===== src/rtl/hazard_forward_unit_pkg.sv =====
`default_nettype none
// ============================================================================
// Module   : hazard_forward_unit_pkg
// Purpose  : Shared definitions for the hazard / forwarding unit:
//            - forward-select encodings (FWD_NONE, FWD_MEM, FWD_WB)
//            - load-use stall FSM state type
// Revision : 1.0 - initial release
// ============================================================================
package hazard_forward_unit_pkg;

    // Operand source select for one EX-stage source mux.
    // 2'b11 is never produced.
    localparam logic [1:0] FWD_NONE = 2'b00;  // register file value
    localparam logic [1:0] FWD_MEM  = 2'b01;  // EX/MEM result
    localparam logic [1:0] FWD_WB   = 2'b10;  // MEM/WB result

    // Load-use stall sequencer states.
    typedef enum logic [0:0] {
        RUN   = 1'b0,
        STALL = 1'b1
    } state_t;

endpackage : hazard_forward_unit_pkg
`default_nettype wire


===== src/rtl/hazard_forward_unit_fwd_select.sv =====
`default_nettype none
// ============================================================================
// Module   : fwd_select
// Purpose  : Priority forward select for one EX-stage source operand.
//            The MEM-stage producer wins over the WB-stage producer (it holds
//            the younger value). Loads in MEM cannot forward (data not yet
//            available), and register 0 is never forwarded.
// Ports    : i_src_reg         - EX-stage source register address
//            i_exmem_write_reg - MEM-stage destination
//            i_exmem_reg_write - MEM-stage write enable
//            i_exmem_mem_read  - MEM-stage instruction is a load
//            i_memwb_write_reg - WB-stage destination
//            i_memwb_reg_write - WB-stage write enable
//            o_fwd_sel         - FWD_NONE / FWD_MEM / FWD_WB
// Revision : 1.0 - initial release
// ============================================================================
module fwd_select #(
    parameter int REG_AW = 5
) (
    input  logic [REG_AW-1:0] i_src_reg,
    input  logic [REG_AW-1:0] i_exmem_write_reg,
    input  logic              i_exmem_reg_write,
    input  logic              i_exmem_mem_read,
    input  logic [REG_AW-1:0] i_memwb_write_reg,
    input  logic              i_memwb_reg_write,
    output logic [1:0]        o_fwd_sel
);
    import hazard_forward_unit_pkg::*;

    logic w_mem_hit;
    logic w_wb_hit;

    assign w_mem_hit = i_exmem_reg_write && !i_exmem_mem_read &&
                       (i_exmem_write_reg != '0) &&
                       (i_exmem_write_reg == i_src_reg);

    assign w_wb_hit  = i_memwb_reg_write &&
                       (i_memwb_write_reg != '0) &&
                       (i_memwb_write_reg == i_src_reg);

    assign o_fwd_sel = w_mem_hit ? FWD_MEM :
                       w_wb_hit  ? FWD_WB  : FWD_NONE;

endmodule : fwd_select
`default_nettype wire


===== src/rtl/hazard_forward_unit.sv =====
`default_nettype none
// ============================================================================
// Module   : hazard_forward_unit
// Purpose  : EX-stage operand forwarding plus load-use hazard stall control
//            for a 5-stage pipeline.
// Ports    : Clock          - single clock, rising edge
//            Reset          - synchronous, active-low
//            EX_SrcRegs     - EX source addresses, src i at [i*REG_AW +: REG_AW]
//            ID_SrcRegs     - ID source addresses, same packing
//            ID_SrcUsed     - per-source "actually read" flags
//            IDEX_MemRead   - instruction in EX is a load
//            IDEX_WriteReg  - destination of instruction in EX
//            EXMEM_*        - MEM-stage destination / write enable / load flag
//            MEMWB_*        - WB-stage destination / write enable
//            FWMuxControl   - forward select for src i at [2i +: 2]
//            Stall          - hold PC and IF/ID
//            Bubble         - zero the ID/EX control fields
//            StallCount     - saturating count of Stall cycles
//                             (only when HAZARD_STATS_EN is defined)
// Config   : `define HAZARD_STATS_EN to add the StallCount output.
// Revision : 1.0 - initial release
// ============================================================================
module hazard_forward_unit #(
    parameter int REG_AW   = 5,
    parameter int NUM_SRC  = 2,
    parameter int LOAD_LAT = 1   // legal 1..4
) (
    input  logic                      Clock,
    input  logic                      Reset,
    input  logic [NUM_SRC*REG_AW-1:0] EX_SrcRegs,
    input  logic [NUM_SRC*REG_AW-1:0] ID_SrcRegs,
    input  logic [NUM_SRC-1:0]        ID_SrcUsed,
    input  logic                      IDEX_MemRead,
    input  logic [REG_AW-1:0]         IDEX_WriteReg,
    input  logic [REG_AW-1:0]         EXMEM_WriteReg,
    input  logic                      EXMEM_RegWrite,
    input  logic                      EXMEM_MemRead,
    input  logic [REG_AW-1:0]         MEMWB_WriteReg,
    input  logic                      MEMWB_RegWrite,
    output logic [2*NUM_SRC-1:0]      FWMuxControl,
    output logic                      Stall,
`ifdef HAZARD_STATS_EN
    output logic                      Bubble,
    output logic [31:0]               StallCount
`else
    output logic                      Bubble
`endif
);
    import hazard_forward_unit_pkg::*;

    // The hazard cycle itself is the first stall cycle, so the counter
    // covers the remaining LOAD_LAT-1 cycles and ends on zero.
    localparam logic [1:0] c_stall_init = (LOAD_LAT > 1) ? 2'(LOAD_LAT - 2) : 2'd0;

    logic [2*NUM_SRC-1:0] w_fwd_sel;
    logic [NUM_SRC-1:0]   w_id_hit;
    logic                 w_hazard;
    logic                 w_stall;

    state_t               r_state;
    state_t               w_state_nxt;
    logic [1:0]           r_stall_cnt;
    logic [1:0]           w_stall_cnt_nxt;

    // ------------------------------------------------------------------
    // Per-source forward selects and ID-stage hazard compares
    // ------------------------------------------------------------------
    generate
        for (genvar gi = 0; gi < NUM_SRC; gi++) begin : g_src
            fwd_select #(
                .REG_AW (REG_AW)
            ) u_fwd_select (
                .i_src_reg         (EX_SrcRegs[gi*REG_AW +: REG_AW]),
                .i_exmem_write_reg (EXMEM_WriteReg),
                .i_exmem_reg_write (EXMEM_RegWrite),
                .i_exmem_mem_read  (EXMEM_MemRead),
                .i_memwb_write_reg (MEMWB_WriteReg),
                .i_memwb_reg_write (MEMWB_RegWrite),
                .o_fwd_sel         (w_fwd_sel[2*gi +: 2])
            );

            assign w_id_hit[gi] = ID_SrcUsed[gi] &&
                                  (ID_SrcRegs[gi*REG_AW +: REG_AW] == IDEX_WriteReg);
        end
    endgenerate

    assign w_hazard = IDEX_MemRead && (IDEX_WriteReg != '0) && (|w_id_hit);

    // ------------------------------------------------------------------
    // Load-use stall sequencer
    // ------------------------------------------------------------------
    always_ff @(posedge Clock) begin
        if (!Reset) begin
            r_state     <= RUN;
            r_stall_cnt <= 2'd0;
        end else begin
            r_state     <= w_state_nxt;
            r_stall_cnt <= w_stall_cnt_nxt;
        end
    end

    always_comb begin
        w_state_nxt     = r_state;
        w_stall_cnt_nxt = r_stall_cnt;
        w_stall         = 1'b0;
        case (r_state)
            RUN: begin
                if (w_hazard) begin
                    w_stall = 1'b1;
                    if (LOAD_LAT > 1) begin
                        w_state_nxt     = STALL;
                        w_stall_cnt_nxt = c_stall_init;
                    end
                end
            end
            STALL: begin
                // Hazard inputs are ignored here: the sequence always runs
                // to completion once started.
                w_stall = 1'b1;
                if (r_stall_cnt == 2'd0) begin
                    w_state_nxt = RUN;
                end else begin
                    w_stall_cnt_nxt = r_stall_cnt - 2'd1;
                end
            end
            default: begin
                w_state_nxt     = RUN;
                w_stall_cnt_nxt = 2'd0;
            end
        endcase
    end

    // All outputs are forced quiet while reset is held.
    assign Stall        = Reset & w_stall;
    assign Bubble       = Reset & w_stall;
    assign FWMuxControl = Reset ? w_fwd_sel : '0;

`ifdef HAZARD_STATS_EN
    // ------------------------------------------------------------------
    // Saturating stall-cycle counter
    // ------------------------------------------------------------------
    logic [31:0] r_stall_count;

    always_ff @(posedge Clock) begin
        if (!Reset) begin
            r_stall_count <= 32'd0;
        end else if (Stall && (r_stall_count != 32'hFFFF_FFFF)) begin
            r_stall_count <= r_stall_count + 32'd1;
        end
    end

    assign StallCount = r_stall_count;
`endif

endmodule : hazard_forward_unit
`default_nettype wire


===== config.mk =====
export PLATFORM = ihp-sg13g2
export DESIGN_NAME = hazard_forward_unit
export DESIGN_NICKNAME = d
export VERILOG_FILES = /design/src/rtl/hazard_forward_unit_pkg.sv /design/src/rtl/hazard_forward_unit_fwd_select.sv /design/src/rtl/hazard_forward_unit.sv
export SDC_FILE = /design/constraint.sdc
export NUM_CORES = 1
export LEC_CHECK = 0
export BUFFER_PORTS_ARGS = -buffer_cell sg13g2_buf_2
export CAP_MARGIN = 25
export CORE_AREA = 20 20 83 86
export DETAILED_ROUTE_END_ITERATION = 7
export DIE_AREA = 0 0 103 106
export HOLD_SLACK_MARGIN = 0.05
export PLACE_DENSITY = 0.56
export SYNTH_ARGS = -nofsm -noshare
export SYNTH_HDL_FRONTEND = slang
export SYNTH_SLANG_ARGS = --single-unit
export TNS_END_PERCENT = 50

===== constraint.sdc =====
create_clock -name Clock -period 1.8 [get_ports Clock]
set_input_delay 0.18 -clock Clock [delete_from_list [all_inputs] [get_ports Clock]]
set_output_delay 0.18 -clock Clock [all_outputs]
set_load 0.02 [all_outputs]

==> reports/results.ini <==
[worst_setup_path]
cp_max_fo = 3
critPathKind = input port to primary output
worstSetupEndpointType = primary output
cp_data_required_time_ns = 1.62
critPathArrivalTime_ns = 0.94
worstSetupStartpointType = input port

[final_layout]
drive_above_1_share = 0.4113
final_util = 0.3736
layout_commonest_cell = buf_2
insertedDiodeCount = 0
syn_to_final_growth_pct = 50.87
multi_input_area_um2 = 762.0
layout.cells.non_filler = 124
layout_common_cells = 51 x buf_2, 18 x xor2_1, 12 x xnor2_1, 6 x nor4_1, 6 x nand3_1
fin_nets = 168
register_area_um2 = 147.0
fill_cells = 271

[power]
pwr-share-seq = 0.386
leakage_nw = 151.2
vdd_drop_max_mv = 0.4560
p_clk_frac = 0.238
p_switching_mw = 0.05830
combinationalPowerShare = 0.376
p_int_mw = 0.1754
powerDensity_nw_per_um2 = 165.9
p_total_mw = 0.2338
p_sw_frac = 0.2493

[timing]
drv_fanout = 0
fmax_mhz = 896.1
worstMarginPinSlew_ns = 0.2320
fin_tns_setup_ns = 0
hold_viol_final = 0
finalSetupViolCount = 0
fin_skew_ns = 0.003461
slew_headroom = 0.9075
report.final.slew_viol_count = 0
finalCritPeriodShare = 0.6200
fin_crit_ns = 1.116
rsz0062_at_grt = no

[clock_tree]
cts.htree.levels = 1
post-cts-setup-buffers = 0
clk_path_buf_depth = 2
cts-root-buf = buf_2
cts_num_sinks = 3
cts-resized-gates = 0
cts.clk_slew.worst_paths_ns = 0.03
cts_tree = built
clk_latency_ns = 0.14
hold_buffers = 0
cts_made_buffers = 3

[die]
start_util = 0.2476
num_rows = 16
die_h_um = 106
ios = 49
dieArea_um2 = 10920
die_w_um = 103
core_area_um2 = 3774
num_tap_cells = 0

[global_route]
grt_pass1_wl_um = 4356
overflow = 0
grt_max_degree = 8
antenna_found_initial = 0
track_usage = 0.03815
grt_pass1_vias = 688

[logic_synthesis]
syn_area_per_cell_um2 = 13.16
ys_ff_latch = 3
ys_seq_area_frac = 0.1573
synth.distinct_cells = 18
syn_area_um2 = 934.4
synth_cells = 71
synth_warnings = 1

[detailed_routing]
metal2_length_um = 1839
vias = 608
wl_metal3_um = 1185
viasPerCell = 4.903
drt_iter0_markers = 65
wl_per_cell_um = 24.40
ant_nets = 0
wl_metal4_um = 2
drt_first_pass_iters = 3
drc = 0
routed_wl_um = 3026
highest_layer = Metal4

[worst_hold_path]
min_path_type = input port to flip-flop

[placed_design]
gp_congestion = 0.5549
port_buffers = 48
dp.cells = 120
dp_hpwl_um = 2815

[status]
status = completed

[flow_run]
drv_cap = 0

[per-stage QoR]
stage,hold slack [ns],setup WS (ns),cell area (um^2)
finish,0.2347,0.6840,1410
global placement,0.2760,0.7005,1377
floorplan,0.2587,0.7046,948.9
detailed placement,0.2737,0.6728,1377
global route,0.2316,0.5645,1410
CTS,0.2338,0.6711,1410
[power groups by stage]
stage	Clock (mW)	Sequential, mW	Combinational (mW)
CTS	0.0567	0.0902	0.0881
floorplan	0	0.0911	0.0394
global route	0.0617	0.0901	0.0957
finish	0.0557	0.0902	0.0879
global placement	0	0.0911	0.0871
detailed placement	0	0.0911	0.0878
[critical path, stage by stage]
cell	delay, ns
buf_2	0.07
xnor2_1	0.09
nand3_1	0.10
nor4_1	0.25
and2_1	0.15
buf_2	0.10
[registers in the layout (all words and copies together) (netlist names)]
name,cells
r_state,1
r_stall_cnt,2
[final cells by class]
type	count	share of cell area
flip-flops and latches	3	0.1042
clock buffers	3	0.01931
inverters	2	0.007722
multi-input cells	64	0.5405
tie cells	3	0.01544
repair buffers	48	0.3089
clock inverters	1	0.003861
[kinds of logic after synthesis]
family | Yosys count | synth area share
simple gates | 29 | 0.2990
buf+inv | 3 | 0.01942
compound gates | 5 | 0.05045
flops | 3 | 0.1573
other cells | 1 | 0.007767
xor+xnor | 30 | 0.4660
[metal layers]
layer / GRT usage / vias up
Metal3: 0.05497 / 2
Metal5: 0 / -
Metal1: - / 345
Metal2: 0.1053 / 261
Metal4: 0 / 0
[cells in the mapped netlist]
master	count	share of area
a21oi_1	1	0.0097
a22oi_1	1	0.012
and2_1	5	0.049
and3_1	1	0.014
buf_1	1	0.0078
dfrbpq_1	3	0.16
inv_1	2	0.012
nand2_1	2	0.016
nand2b_1	3	0.029
nand3_1	6	0.058
nor2b_1	1	0.0097
nor3_1	4	0.039
nor4_1	6	0.070
o21ai_1	3	0.029
or4_1	1	0.016
tiehi	1	0.0078
xnor2_1	12	0.19
xor2_1	18	0.28
[final timing paths]
kind | slack [ns] | depth (start not counted) | endpoint | from
worst max-delay path | 0.68 | 6 | FWMuxControl[2] | EXMEM_WriteReg[2]
worst min-delay path | 0.23 | 2 | r_stall_cnt[0] | Reset
worst max register to register | 1.20 | 4 | r_stall_cnt[0] | r_stall_cnt[0]
worst min register to register | 0.28 | 1 | r_stall_cnt[1] | r_stall_cnt[1]
No activity file was read; power rests on OpenSTA's default activity.
